===== config.mk =====
export PLATFORM = asap7
export DESIGN_NAME = interlock_ctrl_flat
export DESIGN_NICKNAME = d
export VERILOG_FILES = /design/src/rtl/interlock_ctrl_pkg.sv /design/src/rtl/interlock_ctrl_if.sv /design/src/rtl/interlock_ctrl_scoreboard.sv /design/src/rtl/interlock_ctrl.sv /design/src/flat_wrapper.sv
export SDC_FILE = /design/constraint.sdc
export NUM_CORES = 1
export LEC_CHECK = 0
export BUFFER_PORTS_ARGS = -buffer_cell BUFx2_ASAP7_75t_R
export CORE_MARGIN = 0.75
export CORE_UTILIZATION = 45
export CORNER = TC
export CTS_CLUSTER_SIZE = 20
export DETAILED_ROUTE_END_ITERATION = 16
export PLACE_DENSITY = 0.62
export SLEW_MARGIN = 40
export SYNTH_ARGS = -nofsm -noshare
export SYNTH_HDL_FRONTEND = slang
export SYNTH_SLANG_ARGS = --single-unit

===== constraint.sdc =====
# times in ps, capacitances in fF
create_clock -name clk -period 400 [get_ports clk]
set_input_delay 20 -clock clk [delete_from_list [all_inputs] [get_ports clk]]
set_output_delay 20 -clock clk [all_outputs]
set_load 1 [all_outputs]

===== src/rtl/interlock_ctrl_pkg.sv =====
`default_nettype none
// +----------------------------------------------------------------------+
// | Package : core_pkg                                                   |
// | Purpose : Shared types and constants for the integer pipeline        |
// |           hazard control (register numbers, bypass selects).         |
// | Revision: 1.0  initial release                                       |
// +----------------------------------------------------------------------+
package core_pkg;

   localparam int NREGS = 32;

   typedef logic [4:0] reg_addr_t;

   typedef enum logic [1:0] {
      SEL_RF  = 2'd0,
      SEL_MEM = 2'd1,
      SEL_WB  = 2'd2
   } bypass_sel_e;

   // x0 is hardwired zero, so it never takes part in any hazard.
   function automatic logic is_real_reg(reg_addr_t a);
      return a != '0;
   endfunction

   // Youngest producer wins: the EX-stage instruction is younger than MEM.
   function automatic bypass_sel_e fwd_sel(logic ren, reg_addr_t rs,
                                           logic ex_wr, reg_addr_t ex_a,
                                           logic mem_wr, reg_addr_t mem_a);
      bypass_sel_e sel;
      sel = SEL_RF;
      if (ren && is_real_reg(rs)) begin
         if (ex_wr && ex_a == rs)
            sel = SEL_MEM;
         else if (mem_wr && mem_a == rs)
            sel = SEL_WB;
      end
      return sel;
   endfunction

endpackage
`default_nettype wire


===== src/rtl/interlock_ctrl_if.sv =====
`default_nettype none
// +----------------------------------------------------------------------+
// | Interface: interlock_ctrl_if                                         |
// | Purpose  : Pipeline-stage status into the hazard controller and its  |
// |            stall / bypass / write-port decisions back out.           |
// |            master = pipeline side, slave = interlock_ctrl.           |
// | Revision : 1.0  initial release                                      |
// +----------------------------------------------------------------------+
interface interlock_ctrl_if;
   import core_pkg::*;

   logic      id_valid, id_ren1, id_ren2, id_wxd, id_long;
   reg_addr_t id_rs1, id_rs2, id_waddr;
   logic      ex_valid, ex_wxd, ex_load, ex_stall;
   reg_addr_t ex_waddr;
   logic      mem_valid, mem_wxd, mem_wait;
   reg_addr_t mem_waddr;
   logic      wb_valid, wb_wxd;
   reg_addr_t wb_waddr;
   logic      ll_wb_valid;
   reg_addr_t ll_wb_waddr;
   logic      ll_wb_ready;
   logic      id_stall;
   logic [1:0] ex_sel1, ex_sel2;
   logic      rf_wen, rf_wsrc;

   modport master (
      output id_valid, id_ren1, id_ren2, id_wxd, id_long, id_rs1, id_rs2, id_waddr,
      output ex_valid, ex_wxd, ex_load, ex_stall, ex_waddr,
      output mem_valid, mem_wxd, mem_wait, mem_waddr,
      output wb_valid, wb_wxd, wb_waddr, ll_wb_valid, ll_wb_waddr,
      input  ll_wb_ready, id_stall, ex_sel1, ex_sel2, rf_wen, rf_wsrc
   );

   modport slave (
      input  id_valid, id_ren1, id_ren2, id_wxd, id_long, id_rs1, id_rs2, id_waddr,
      input  ex_valid, ex_wxd, ex_load, ex_stall, ex_waddr,
      input  mem_valid, mem_wxd, mem_wait, mem_waddr,
      input  wb_valid, wb_wxd, wb_waddr, ll_wb_valid, ll_wb_waddr,
      output ll_wb_ready, id_stall, ex_sel1, ex_sel2, rf_wen, rf_wsrc
   );

endinterface
`default_nettype wire


===== src/rtl/interlock_ctrl_scoreboard.sv =====
`default_nettype none
// +----------------------------------------------------------------------+
// | Module  : scoreboard                                                 |
// | Purpose : One pending bit per register for in-flight long-latency    |
// |           writes. Ports: set (dispatch), clear (writeback grant),    |
// |           two source read ports and one WAW check port.              |
// | Revision: 1.0  initial release                                       |
// +----------------------------------------------------------------------+
module scoreboard
   import core_pkg::*;
(
   input  wire logic      clk,
   input  wire logic      rst,
   input  wire logic      i_set_en,
   input  wire reg_addr_t i_set_addr,
   input  wire logic      i_clr_en,
   input  wire reg_addr_t i_clr_addr,
   input  wire reg_addr_t i_rd1_addr,
   input  wire reg_addr_t i_rd2_addr,
   input  wire reg_addr_t i_waw_addr,
   output logic           o_rd1,
   output logic           o_rd2,
   output logic           o_waw
);

   logic [NREGS-1:0] r_sb;

   // Set after clear so a same-index collision would favour "pending";
   // the pipeline guarantees that collision cannot happen.
   always_ff @(posedge clk or posedge rst) begin
      if (rst) begin
         r_sb <= '0;
      end else begin
         if (i_clr_en)
            r_sb[i_clr_addr] <= 1'b0;
         if (i_set_en && is_real_reg(i_set_addr))
            r_sb[i_set_addr] <= 1'b1;
      end
   end

   // Reads see the current value, so a bit being cleared this cycle still reports pending.
   assign o_rd1 = r_sb[i_rd1_addr] & is_real_reg(i_rd1_addr);
   assign o_rd2 = r_sb[i_rd2_addr] & is_real_reg(i_rd2_addr);
   assign o_waw = r_sb[i_waw_addr] & is_real_reg(i_waw_addr);

endmodule
`default_nettype wire


===== src/rtl/interlock_ctrl.sv =====
`default_nettype none
// +----------------------------------------------------------------------+
// | Module  : interlock_ctrl                                             |
// | Purpose : Issue-stage hazard controller. Decides ID stall (load-use, |
// |           long-latency scoreboard, dcache wait, writeback starve),   |
// |           registers EX bypass selects, and arbitrates the single     |
// |           register-file write port between WB and the mul/div unit.  |
// | Ports   : clk, rst (async active-high), bus (interlock_ctrl_if.slave)|
// | Revision: 1.0  initial release                                       |
// +----------------------------------------------------------------------+
module interlock_ctrl
   import core_pkg::*;
#(
   parameter int STARVE = 4
)(
   input  wire logic     clk,
   input  wire logic     rst,
   interlock_ctrl_if.slave bus
);

   localparam int CW = $clog2(STARVE + 1);
   localparam logic [CW-1:0] c_starve_max = CW'(STARVE);

   logic        w_wb_wr, w_ex_wr, w_mem_wr;
   logic        w_ll_ready;
   logic        w_load_use;
   logic        w_sb_rd1, w_sb_rd2, w_sb_waw;
   logic        w_sb_raw, w_sb_waw_hit;
   logic        w_starve;
   logic        w_id_stall;
   logic        w_id_fire;
   bypass_sel_e w_nsel1, w_nsel2;
   bypass_sel_e r_sel1, r_sel2;
   logic [CW-1:0] r_starve_cnt;

   assign w_wb_wr  = bus.wb_valid & bus.wb_wxd;
   assign w_ex_wr  = bus.ex_valid & bus.ex_wxd & is_real_reg(bus.ex_waddr);
   assign w_mem_wr = bus.mem_valid & bus.mem_wxd & is_real_reg(bus.mem_waddr);

   // Write port: WB always wins; long-latency result waits.
   assign w_ll_ready = bus.ll_wb_valid & ~w_wb_wr;

   assign w_load_use = w_ex_wr & bus.ex_load &
                       ((bus.id_ren1 & is_real_reg(bus.id_rs1) & (bus.id_rs1 == bus.ex_waddr)) |
                        (bus.id_ren2 & is_real_reg(bus.id_rs2) & (bus.id_rs2 == bus.ex_waddr)));

   assign w_sb_raw     = (bus.id_ren1 & w_sb_rd1) | (bus.id_ren2 & w_sb_rd2);
   assign w_sb_waw_hit = bus.id_wxd & w_sb_waw;

   assign w_starve   = (r_starve_cnt == c_starve_max);
   assign w_id_stall = bus.mem_wait |
                       (bus.id_valid & (w_load_use | w_sb_raw | w_sb_waw_hit)) |
                       w_starve;
   assign w_id_fire  = bus.id_valid & ~w_id_stall & ~bus.ex_stall;

   scoreboard u_sb (
      .clk        (clk),
      .rst        (rst),
      .i_set_en   (w_id_fire & bus.id_long & bus.id_wxd),
      .i_set_addr (bus.id_waddr),
      .i_clr_en   (w_ll_ready),
      .i_clr_addr (bus.ll_wb_waddr),
      .i_rd1_addr (bus.id_rs1),
      .i_rd2_addr (bus.id_rs2),
      .i_waw_addr (bus.id_waddr),
      .o_rd1      (w_sb_rd1),
      .o_rd2      (w_sb_rd2),
      .o_waw      (w_sb_waw)
   );

   // A WB-stage producer needs no bypass: the regfile writes through.
   assign w_nsel1 = fwd_sel(bus.id_ren1, bus.id_rs1, w_ex_wr, bus.ex_waddr, w_mem_wr, bus.mem_waddr);
   assign w_nsel2 = fwd_sel(bus.id_ren2, bus.id_rs2, w_ex_wr, bus.ex_waddr, w_mem_wr, bus.mem_waddr);

   always_ff @(posedge clk or posedge rst) begin
      if (rst) begin
         r_sel1 <= SEL_RF;
         r_sel2 <= SEL_RF;
      end else if (!bus.ex_stall) begin
         if (w_id_stall || !bus.id_valid) begin
            r_sel1 <= SEL_RF;
            r_sel2 <= SEL_RF;
         end else begin
            r_sel1 <= w_nsel1;
            r_sel2 <= w_nsel2;
         end
      end
   end

   // Once saturated, the forced ID stall lets bubbles drain into WB so the
   // long-latency result eventually gets the write port.
   always_ff @(posedge clk or posedge rst) begin
      if (rst)
         r_starve_cnt <= '0;
      else if (!bus.ll_wb_valid || w_ll_ready)
         r_starve_cnt <= '0;
      else if (!w_starve)
         r_starve_cnt <= r_starve_cnt + 1'b1;
   end

   assign bus.ll_wb_ready = w_ll_ready;
   assign bus.id_stall    = w_id_stall;
   assign bus.ex_sel1     = r_sel1;
   assign bus.ex_sel2     = r_sel2;
   assign bus.rf_wen      = w_wb_wr | w_ll_ready;
   assign bus.rf_wsrc     = w_ll_ready;

endmodule
`default_nettype wire


===== src/flat_wrapper.sv =====
// flat-port wrapper written by rule: the top's interface ports become plain ports
module interlock_ctrl_flat import core_pkg::*;
#(
   parameter int STARVE = 4
)
  (clk, rst, bus_id_valid, bus_id_ren1, bus_id_ren2, bus_id_wxd, bus_id_long, bus_id_rs1, bus_id_rs2, bus_id_waddr, bus_ex_valid, bus_ex_wxd, bus_ex_load, bus_ex_stall, bus_ex_waddr, bus_mem_valid, bus_mem_wxd, bus_mem_wait, bus_mem_waddr, bus_wb_valid, bus_wb_wxd, bus_wb_waddr, bus_ll_wb_valid, bus_ll_wb_waddr, bus_ll_wb_ready, bus_id_stall, bus_ex_sel1, bus_ex_sel2, bus_rf_wen, bus_rf_wsrc);
  interlock_ctrl_if bus_i ();
  input  wire logic clk;
  input  wire logic rst;
  input wire logic [$bits(bus_i.id_valid)-1:0] bus_id_valid;
  input wire logic [$bits(bus_i.id_ren1)-1:0] bus_id_ren1;
  input wire logic [$bits(bus_i.id_ren2)-1:0] bus_id_ren2;
  input wire logic [$bits(bus_i.id_wxd)-1:0] bus_id_wxd;
  input wire logic [$bits(bus_i.id_long)-1:0] bus_id_long;
  input wire logic [$bits(bus_i.id_rs1)-1:0] bus_id_rs1;
  input wire logic [$bits(bus_i.id_rs2)-1:0] bus_id_rs2;
  input wire logic [$bits(bus_i.id_waddr)-1:0] bus_id_waddr;
  input wire logic [$bits(bus_i.ex_valid)-1:0] bus_ex_valid;
  input wire logic [$bits(bus_i.ex_wxd)-1:0] bus_ex_wxd;
  input wire logic [$bits(bus_i.ex_load)-1:0] bus_ex_load;
  input wire logic [$bits(bus_i.ex_stall)-1:0] bus_ex_stall;
  input wire logic [$bits(bus_i.ex_waddr)-1:0] bus_ex_waddr;
  input wire logic [$bits(bus_i.mem_valid)-1:0] bus_mem_valid;
  input wire logic [$bits(bus_i.mem_wxd)-1:0] bus_mem_wxd;
  input wire logic [$bits(bus_i.mem_wait)-1:0] bus_mem_wait;
  input wire logic [$bits(bus_i.mem_waddr)-1:0] bus_mem_waddr;
  input wire logic [$bits(bus_i.wb_valid)-1:0] bus_wb_valid;
  input wire logic [$bits(bus_i.wb_wxd)-1:0] bus_wb_wxd;
  input wire logic [$bits(bus_i.wb_waddr)-1:0] bus_wb_waddr;
  input wire logic [$bits(bus_i.ll_wb_valid)-1:0] bus_ll_wb_valid;
  input wire logic [$bits(bus_i.ll_wb_waddr)-1:0] bus_ll_wb_waddr;
  output wire logic [$bits(bus_i.ll_wb_ready)-1:0] bus_ll_wb_ready;
  output wire logic [$bits(bus_i.id_stall)-1:0] bus_id_stall;
  output wire logic [$bits(bus_i.ex_sel1)-1:0] bus_ex_sel1;
  output wire logic [$bits(bus_i.ex_sel2)-1:0] bus_ex_sel2;
  output wire logic [$bits(bus_i.rf_wen)-1:0] bus_rf_wen;
  output wire logic [$bits(bus_i.rf_wsrc)-1:0] bus_rf_wsrc;
  assign bus_i.id_valid = bus_id_valid;
  assign bus_i.id_ren1 = bus_id_ren1;
  assign bus_i.id_ren2 = bus_id_ren2;
  assign bus_i.id_wxd = bus_id_wxd;
  assign bus_i.id_long = bus_id_long;
  assign bus_i.id_rs1 = bus_id_rs1;
  assign bus_i.id_rs2 = bus_id_rs2;
  assign bus_i.id_waddr = bus_id_waddr;
  assign bus_i.ex_valid = bus_ex_valid;
  assign bus_i.ex_wxd = bus_ex_wxd;
  assign bus_i.ex_load = bus_ex_load;
  assign bus_i.ex_stall = bus_ex_stall;
  assign bus_i.ex_waddr = bus_ex_waddr;
  assign bus_i.mem_valid = bus_mem_valid;
  assign bus_i.mem_wxd = bus_mem_wxd;
  assign bus_i.mem_wait = bus_mem_wait;
  assign bus_i.mem_waddr = bus_mem_waddr;
  assign bus_i.wb_valid = bus_wb_valid;
  assign bus_i.wb_wxd = bus_wb_wxd;
  assign bus_i.wb_waddr = bus_wb_waddr;
  assign bus_i.ll_wb_valid = bus_ll_wb_valid;
  assign bus_i.ll_wb_waddr = bus_ll_wb_waddr;
  assign bus_ll_wb_ready = bus_i.ll_wb_ready;
  assign bus_id_stall = bus_i.id_stall;
  assign bus_ex_sel1 = bus_i.ex_sel1;
  assign bus_ex_sel2 = bus_i.ex_sel2;
  assign bus_rf_wen = bus_i.rf_wen;
  assign bus_rf_wsrc = bus_i.rf_wsrc;
  interlock_ctrl #(.STARVE(STARVE)) u_core (.clk(clk), .rst(rst), .bus(bus_i));
endmodule

==> impl_metrics.yaml, run 1 <==
outcome:
  status: "finished with violations"
  failed_checks: "hold timing"
global_routing:
  grt_pass1_wl_um: 2261
  track_usage_pct: 10.72
  grt_max_degree: 40
  grt_pass1_vias: 4318
  grt-ovfl-total: 0
route:
  route.m4.wl_um: 120
  via_per_inst: 7.725
  wl_m2_um: 605
  drtIter0Drc: 75
  vias: 4944
  post-route-drc-count: 0
  routed_wl_um: 1492
  firstDrtPassIters: 4
  routed-wl-m3_um: 743
  drtAntennaViolNets: 0
  routedWlPerCell_um: 2.331
clock_network:
  cts_buffer_depth: 2
  cts-htree-levels: 2
  clkLatencyLatePin_ps: 57
  cts_num_sinks: 39
  path_clk_slew_ps: 24
  cts-root-buf: "BUFx4"
  cts_tree: "built"
  postCtsResizedCells: 0
  cts_buffers: 5
finish:
  n_fill_cell: 727
  areaGrowthSynthToFinish_pct: 13.65
  antenna_cells_inserted: 0
  fin_nets: 608
  final_core_util_pct: 52.39
  final_area_um2: 68.34
  final_layout_size_suffix_gt1_share_pct: 40.29
setup_path:
  cp-start-kind: "register"
  r2r-end: "u_core.u_sb.r_sb[25]"
  path_max_fanout: 10
  worstRegToRegCells: 8
  rrSetupSlack_ps: 56
  worst_r2r_startpoint: "u_core.u_sb.r_sb[13]"
  end_kind: "output port"
  arrival_ps: 370
  required_ps: 380
  critPathKind: "register to output port"
min_path:
  hp-class: "input port to asynchronous set/reset pin"
place:
  place.gp.congestion: 0.6116
  dpl_worst_slack_ps: 51.43
  port_buffers: 54
  dp_hpwl_um: 1131
  place_area_um2: 66.22
timing:
  relSlewSlack_pct: 57.13
  setup_ws_ps: 9.658
  setup_tns_ps: 0
  rsz0062_at_grt: "no"
  drv_slew: 0
  hold_viol: 8
  fmax_mhz: 2562
  worst_pin_slew_ps: 137.2
  skew_ps: 4.053
  min_period_over_period_pct: 97.59
  min_period_ps: 390.3
  setup_violations: 0
  holdWs_ps: -5.003
yosys:
  seq_area_frac_synth_pct: 24.59
  ys_ff_latch: 39
  synthTopCellsByArea: "DFFASRHQNx1, AO31x2, AOI21x1, NAND2x1, AND3x1"
  yosysTopAreaCellShare_pct: 24.59
  syn_inst: 462
  yosysTopAreaCell: "DFFASRHQNx1"
  ys_top_cells_by_count: "NAND2x1, INVx1, AND3x1"
  synth_area_um2: 60.13
  yosysMostFrequentCell: "NAND2x1"
  async_flop_share_pct: 100.0
  post_synth.cell_area_avg_um2: 0.1301
  netlist-cell-type-count: 39
  yosys_warnings: 1
  synth_flop_cell: "DFFASRHQNx1"
power_and_ir_drop:
  powerDensity_nw_per_um2: 6422
  leakage_nw: 45.63
  peakVddDrop_mv: 2.375
die:
  core_area_um2: 130.4
  die_h_um: 13.06
  io_pins: 60
  die_x_um: 13.06
  start_util_pct: 46.10
  die_area_um2: 170.5
  fp-row-count: 42
job:
  drv_cap: 0
what timing repair did:
item | in CTS | in global routing
hold buffers | 6 | 0
setup buffers | 2 | 7
endpoints found under the hold margin | 7 | 0
setup endpoints to repair | 1 | 1
through the flow:
stage / total power (W) / std cells
after detailed placement: 0.0003513 / 618
after CTS: 0.0004312 / 633
after global placement: 0.0003499 / 618
final: 0.0004388 / 640
after floorplan: 0.0003173 / 500
after global routing: 0.0004520 / 640
layout make-up:
cell class | instances | area [µm²] | area share [%]
tap | 84 | 2.449 | 3.584
clock buffer | 7 | 0.8894 | 1.301
inverter | 46 | 2.041 | 2.987
multi-input combinational | 341 | 39.70 | 58.10
tie | 39 | 1.706 | 2.496
timing repair buffer | 84 | 6.765 | 9.900
sequential | 39 | 14.78 | 21.63
logic make-up after synthesis:
kind of cell           synth area share [%]
buffers and inverters                 9.311
AND/OR/NAND/NOR                       27.09
flip-flops                            24.59
other                               0.07274
AO/OA/AOI/OAI                         33.34
XOR/XNOR                              5.601
worst max-delay path: stages, from the launching register on:
cell and delay (ps):
DFFASRHQNx1 75, INVx1 18, OA21x2 26, AO32x1 31, OR5x1 50, OAI21x1 18
BUFx3 30, AND3x1 30, AOI22x1 13, BUFx2 21
sequential cells by signal, indices dropped and copies added (netlist names):
register,count
u_core.r_starve_cnt,3
u_core.bus.ex_sel1,2
u_core.u_sb.r_sb,32
u_core.bus.ex_sel2,2
routing by layer:
metal	up-vias	global-route usage, %	share of wire, %
M5	0	1.615	1.5
M3	308	21.46	50
M1	1831	-	-
M2	2776	27.18	41
M4	29	1.676	8.0
M6	0	0	0
M7	-	0	0
power breakdown:
group | internal, W | switching (W)
sequential | 0.000127 | 0.0000280
combinational | 0.000103 | 0.000101
clock | 0.0000414 | 0.0000381
total | 0.000271 | 0.000167
how the worst max path moves through the flow:
stage                          from                    to  slack [ps]  depth (start not counted)
2_1_floorplan  u_core.u_sb.r_sb[23]          bus_id_stall          59                          8
3_3_place_gp          bus_id_rs2[0]  u_core.u_sb.r_sb[15]          52                          9
3_5_place_dp          bus_id_rs2[0]  u_core.u_sb.r_sb[11]          51                          9
4_1_cts        u_core.u_sb.r_sb[11]          bus_id_stall         0.2                          9
5_1_grt        u_core.u_sb.r_sb[11]          bus_id_stall         0.4                         10
6_report        u_core.u_sb.r_sb[2]          bus_id_stall          10                          9
cell usage in the layout, fill, tap and decap left out, drive strengths merged, types with 6 or more instances in the layout:
cell	count
OAI21	6
AND2	27
DFFASRHQN	39
NAND2	45
TIEHI	39
OA21	25
XNOR2	20
AO32	6
AND3	43
AOI21	34
AND4	35
AO31	26
AO21	14
BUF	91
OA211	22
OR4	6
INV	46
(Power assumes the default switching activity.)
==> inputs of run 2 (changes only) <==
--- a/config.mk
+++ b/config.mk
@@ -12,6 +12,7 @@
 export CTS_CLUSTER_SIZE = 20
 export DETAILED_ROUTE_END_ITERATION = 16
 export PLACE_DENSITY = 0.62
+export REMOVE_ABC_BUFFERS = 1
 export SLEW_MARGIN = 40
 export SYNTH_ARGS = -nofsm -noshare
 export SYNTH_HDL_FRONTEND = slang
==> run 2 against run 1 <==
Net effect:
- the run now ends clean
- die area stayed put
- first-iteration DRC count is 19% lower
- sequential share of layout area is 0.055 points lower
- non-clock buffer count is 4 higher
- via count is 2.5% lower
- hold slack better by 14 ps
- fmax is 0.55% lower
- power is 0.64% lower
- core utilization is 0.13 points higher
- critical path depth stayed put
- critical path type unchanged
- highest routed layer unchanged
==> impl_metrics.yaml, run 2 (synthesis gave the netlist of run 1 again) <==
die:
  die_x_um: 13.06
  core_area_um2: 130.4
  start_util_pct: 46.10
  fp-row-count: 42
  io_pins: 60
  die_h_um: 13.06
  die_area_um2: 170.5
setup_path:
  required_ps: 380
  path_max_fanout: 10
  cp_slowest_cell: "DFFASRHQNx1"
  crit_chain: "INVx1 -> OA21x2 -> AO32x1 -> OR5x1 -> OAI21x1 -> BUFx3 -> AND3x1 -> AOI22x1 -> BUFx2"
  arrival_ps: 372
  path_buf_inv: 3
  cp-start-kind: "register"
  critical_path.top_delay_family: "compound AO/OA/AOI/OAI gates"
  critPathKind: "register to output port"
  end_kind: "output port"
  max_stage_delay_ps: 68
outcome:
  status: "complete, no violations"
finish:
  final_area_um2: 68.51
  areaGrowthSynthToFinish_pct: 13.94
  top_regs: "u_core.u_sb.r_sb: 32 flops, u_core.r_starve_cnt: 3 flops"
  fin_nets: 612
  largest_reg_flops: 32
  regMostFlops: "u_core.u_sb.r_sb"
  antenna_cells_inserted: 0
  final_layout_size_suffix_gt1_share_pct: 40.82
  layout_common_cells: "BUFx2, NAND2x1, INVx1"
  layout_commonest_cell: "BUFx2"
power_and_ir_drop:
  powerDensity_nw_per_um2: 6365
  leakage_nw: 45.68
  peakVddDrop_mv: 1.886
timing:
  worst_pin_slew_ps: 136.8
  hold_viol: 0
  skew_ps: 4.629
  relSlewSlack_pct: 57.26
  setup_tns_ps: 0
  rsz0062_at_grt: "no"
  fmax_mhz: 2548
  min_period_ps: 392.5
  min_period_over_period_pct: 98.12
  drv_slew: 0
  setup_violations: 0
global_routing:
  grt_max_degree: 40
  track_usage_pct: 11.09
  grt_pass1_wl_um: 2330
  grt_pass1_vias: 4418
  grt-ovfl-total: 0
place:
  port_buffers: 54
  place.gp.congestion: 0.5774
  place_area_um2: 66.89
  dp_hpwl_um: 1166
clock_network:
  clkLatencyLatePin_ps: 58
  path_clk_slew_ps: 25
  cts-htree-levels: 2
  cts_tree: "built"
  cts-root-buf: "BUFx4"
  cts_buffer_depth: 2
  cts_buffers: 5
  cts_num_sinks: 39
route:
  firstDrtPassIters: 3
  drtAntennaViolNets: 0
  drtIter0Drc: 61
  routedWlPerCell_um: 2.335
  vias: 4821
  routed_wl_um: 1506
  via_per_inst: 7.474
  post-route-drc-count: 0
job:
  drv_cap: 0
min_path:
  hp-class: "input port to register"
[run 2: cell types whose count changed in the layout (fill, tap and decap cells not counted), sizes merged]
| cell | before | now |
|---|---|---|
| BUF | 91 | 96 |
[run 2: worst register-to-register path: stages (launching register included)]
cell and delay [ps]:
DFFASRHQNx1 84, NAND2x1 15, OA211x2 38, OA21x2 24, OR4x1 35, AND4x1 20
AOI211x1 29, BUFx3 36, BUFx6f 37, AO31x2 33
[run 2: what timing repair did]
action                                  CTS  global route
setup buffers                             1             1
hold buffers                              7             1
endpoints found under the hold margin     7             8
pin swaps                                 1             0
resized for setup                         0             0
endpoints found under the setup margin    1             1
[run 2: layer usage]
| metal | GRT usage [%] | up-vias | wire length [µm] |
|---|---|---|---|
| M1 | - | 1840 | - |
| M6 | 0 | 0 | 0 |
| M5 | 1.943 | 0 | 21 |
| M7 | 0 | - | 0 |
| M4 | 2.083 | 24 | 131 |
| M3 | 22.70 | 285 | 742 |
| M2 | 26.93 | 2672 | 610 |
[run 2: area by class of cell]
cell class | instances | area [µm²]
clock buffers | 8 | 0.8602
fillers | 749 | 61.92
inverters | 46 | 2.041
multi-input cells | 341 | 39.70
flip-flops and latches | 39 | 14.78
well taps | 84 | 2.449
tie cells | 39 | 1.706
repair buffers | 88 | 6.969
[run 2: path summary, 6_finish.rpt]
check,slack [ps],depth (start not counted),from,to
max in group asynchronous,343,4,rst,u_core.u_sb.r_sb[10]
worst max-delay path,8,9,u_core.u_sb.r_sb[4],bus_id_stall
worst max register to register,31,9,u_core.u_sb.r_sb[5],u_core.u_sb.r_sb[15]
worst min register to register,55,1,u_core.u_sb.r_sb[0],u_core.u_sb.r_sb[0]
min in group asynchronous,14,4,rst,u_core.bus.ex_sel1[0]
worst min-delay path,9,3,bus_ex_stall,u_core.bus.ex_sel1[1]
[run 2: stage by stage]
step / utilization, % / instances / hold slack [ps] / worst slack [ps] / power (W)
after floorplan: - / 465 / 21.82 / -100.9 / 0.0002984
after global placement: 51.29 / 627 / 45.95 / 33.39 / 0.0003571
after detailed placement: 51.29 / 627 / 45.93 / 30.21 / 0.0003587
after CTS: 52.40 / 643 / 1.633 / 8.229 / 0.0004346
after global routing: 52.53 / 645 / 8.315 / 0.2745 / 0.0004507
final: 52.53 / 645 / 9.424 / 7.516 / 0.0004360
[run 2: report_power, final]
group,switching [W],internal (W)
clock network,0.0000382,0.0000380
registers,0.0000250,0.000127
logic,0.000104,0.000104
==> inputs of run 3 (changes only) <==
--- a/config.mk
+++ b/config.mk
@@ -6,13 +6,11 @@
 export NUM_CORES = 1
 export LEC_CHECK = 0
 export BUFFER_PORTS_ARGS = -buffer_cell BUFx2_ASAP7_75t_R
-export CORE_MARGIN = 0.75
 export CORE_UTILIZATION = 45
 export CORNER = TC
 export CTS_CLUSTER_SIZE = 20
 export DETAILED_ROUTE_END_ITERATION = 16
 export PLACE_DENSITY = 0.62
-export REMOVE_ABC_BUFFERS = 1
 export SLEW_MARGIN = 40
 export SYNTH_ARGS = -nofsm -noshare
 export SYNTH_HDL_FRONTEND = slang
==> run 3 against run 2 <==
Net effect:
- clock power rose by 5.2%
- combinational power increased by 3%
- via count grew 3.9%
- non-clock buffer count rose by 6
- sequential power is essentially flat
- critical endpoint unchanged
- highest routed layer unchanged
- largest cell class unchanged
==> impl_metrics.yaml, run 3 (synthesis gave the netlist of run 1 again) <==
outcome:
  status: "complete, no violations"
finish:
  fin_nets: 618
  n_fill_cell: 727
  top_regs: "u_core.u_sb.r_sb: 32 flops, u_core.r_starve_cnt: 3 flops"
  layout_commonest_cell: "BUFx2"
  layout_common_cells: "BUFx2, NAND2x1, INVx1"
  antenna_cells_inserted: 0
  largest_reg_flops: 32
  final_layout_size_suffix_gt1_share_pct: 41.45
  areaGrowthSynthToFinish_pct: 15.13
  regMostFlops: "u_core.u_sb.r_sb"
setup_path:
  cp_slowest_cell: "DFFASRHQNx1"
  worstRegToRegCells: 9
  cp-start-kind: "register"
  crit_chain: "INVx1 -> OA21x2 -> AO32x1 -> OR5x1 -> OAI21x1 -> BUFx3 -> AND3x1 -> AOI22x1 -> BUFx2"
  end_kind: "output port"
  worst_r2r_startpoint: "u_core.u_sb.r_sb[29]"
  arrival_ps: 369
  crit_path_start: "u_core.u_sb.r_sb[2]"
  r2r-end: "u_core.u_sb.r_sb[25]"
  rrSetupSlack_ps: 44
  path_max_fanout: 10
  critPathKind: "register to output port"
  required_ps: 380
  max_stage_delay_ps: 74
place:
  dpl_worst_slack_ps: 53.32
  port_buffers: 54
  dp_hpwl_um: 1145
  place.gp.congestion: 0.5636
min_path:
  hp-class: "input port to register"
  hold_depth: 3
  hold_end: "u_core.bus.ex_sel1[1]"
  min_from: "bus_ex_stall"
global_routing:
  grt-ovfl-total: 0
  grt_pass1_wl_um: 2309
  grt_max_degree: 40
  grt_pass1_vias: 4428
  track_usage_pct: 10.03
timing:
  setup_violations: 0
  setup_tns_ps: 0
  worst_pin_slew_ps: 133.8
  hold_viol: 0
  relSlewSlack_pct: 58.18
  setup_ws_ps: 10.79
  min_period_over_period_pct: 97.30
  skew_ps: 3.578
  holdWs_ps: 8.939
  drv_slew: 0
  rsz0062_at_grt: "no"
  min_period_ps: 389.2
  fmax_mhz: 2569
route:
  routed-wl-m3_um: 721
  firstDrtPassIters: 4
  drtAntennaViolNets: 0
  post-route-drc-count: 0
  drtIter0Drc: 117
  routedWlPerCell_um: 2.313
  via_per_inst: 7.696
  wl_m2_um: 617
  vias: 5010
  route.m4.wl_um: 130
  routed_wl_um: 1506
power_and_ir_drop:
  power.switching_w: 0.0001694
  pwr-share-seq_pct: 34.1
  powerDensity_nw_per_um2: 6468
  peakVddDrop_mv: 1.871
  clockPowerShare_pct: 17.9
  p_int_w: 0.0002783
  pwr-share-comb_pct: 47.9
  p_sw_share_pct: 37.83
  leakage_nw: 46.59
clock_network:
  cts_buffers: 5
  cts_num_sinks: 39
  cts_buffer_depth: 2
  cts-root-buf: "BUFx4"
  clkLatencyLatePin_ps: 57
  cts_tree: "built"
  cts-htree-levels: 2
  path_clk_slew_ps: 23
die:
  core_area_um2: 130.4
  io_pins: 60
  start_util_pct: 46.10
  die_x_um: 13.56
  die_h_um: 13.56
  fp-row-count: 42
  die_area_um2: 183.8
job:
  drv_cap: 0
==> run 3: cell count changes in the layout (fill, tap and decap cells not counted) <==
| cell | previous run | this run |
|---|---|---|
| BUFx10 | 1 | 0 |
| BUFx3 | 23 | 27 |
| BUFx8 | 0 | 2 |
| BUFx2 | 64 | 63 |
| BUFx6f | 3 | 5 |
==> run 3: area by class of cell <==
cell class / instances / area [µm²] / area share (%)
inverters: 46 / 2.041 / 2.949
clock buffers: 8 / 0.9331 / 1.348
well taps: 84 / 2.449 / 3.538
multi-input cells: 341 / 39.70 / 57.35
tie cells: 39 / 1.706 / 2.464
repair buffers: 94 / 7.611 / 10.99
flip-flops and latches: 39 / 14.78 / 21.36
==> run 3: critical path, delay by kind of cell (launching register included) <==
kind | cells | cell delay [ps]
AND/OR/NAND/NOR | 2 | 82
buffers and inverters | 3 | 68
AO/OA/AOI/OAI | 4 | 87
flip-flops | 1 | 74
==> run 3: timing repair <==
action	4_1_cts	5_1_grt
gates resized for setup	0	0
gates cloned	0	0
hold endpoints to repair	7	6
setup endpoints to repair	1	1
setup buffers	6	11
hold buffers	6	2
==> run 3: worst max path at each step <==
stage,cells after the start,endpoint
after floorplan,8,bus_id_stall
after global placement,10,u_core.u_sb.r_sb[10]
after detailed placement,10,u_core.u_sb.r_sb[25]
after CTS,9,bus_id_stall
after global routing,10,bus_id_stall
final,9,bus_id_stall
==> run 3: layer usage <==
metal	up-vias	GRT usage (%)	share of wire, %
M5	0	1.962	2.5
M4	37	1.634	8.6
M7	-	0	0
M6	0	0	0
M1	1852	-	-
M2	2787	25.07	41
M3	334	20.00	48
==> run 3: per-stage QoR <==
stage / util (%) / power, W / std cells / area, µm²
3_3_place_gp: 50.77 / 0.0003497 / 618 / 66.22
3_5_place_dp: 50.77 / 0.0003514 / 618 / 66.22
6_report: 53.07 / 0.0004477 / 651 / 69.23
5_1_grt: 53.07 / 0.0004629 / 651 / 69.23
4_1_cts: 52.22 / 0.0004365 / 638 / 68.12
2_1_floorplan: - / 0.0003173 / 500 / 61.79
==> run 3: power by group through the flow <==
stage	logic [W]	registers (W)	clock network (W)
2_1_floorplan	0.000161	0.000156	0
3_3_place_gp	0.000191	0.000159	0
3_5_place_dp	0.000192	0.000160	0
4_1_cts	0.000202	0.000154	0.0000806
5_1_grt	0.000224	0.000154	0.0000845
6_report	0.000215	0.000153	0.0000802
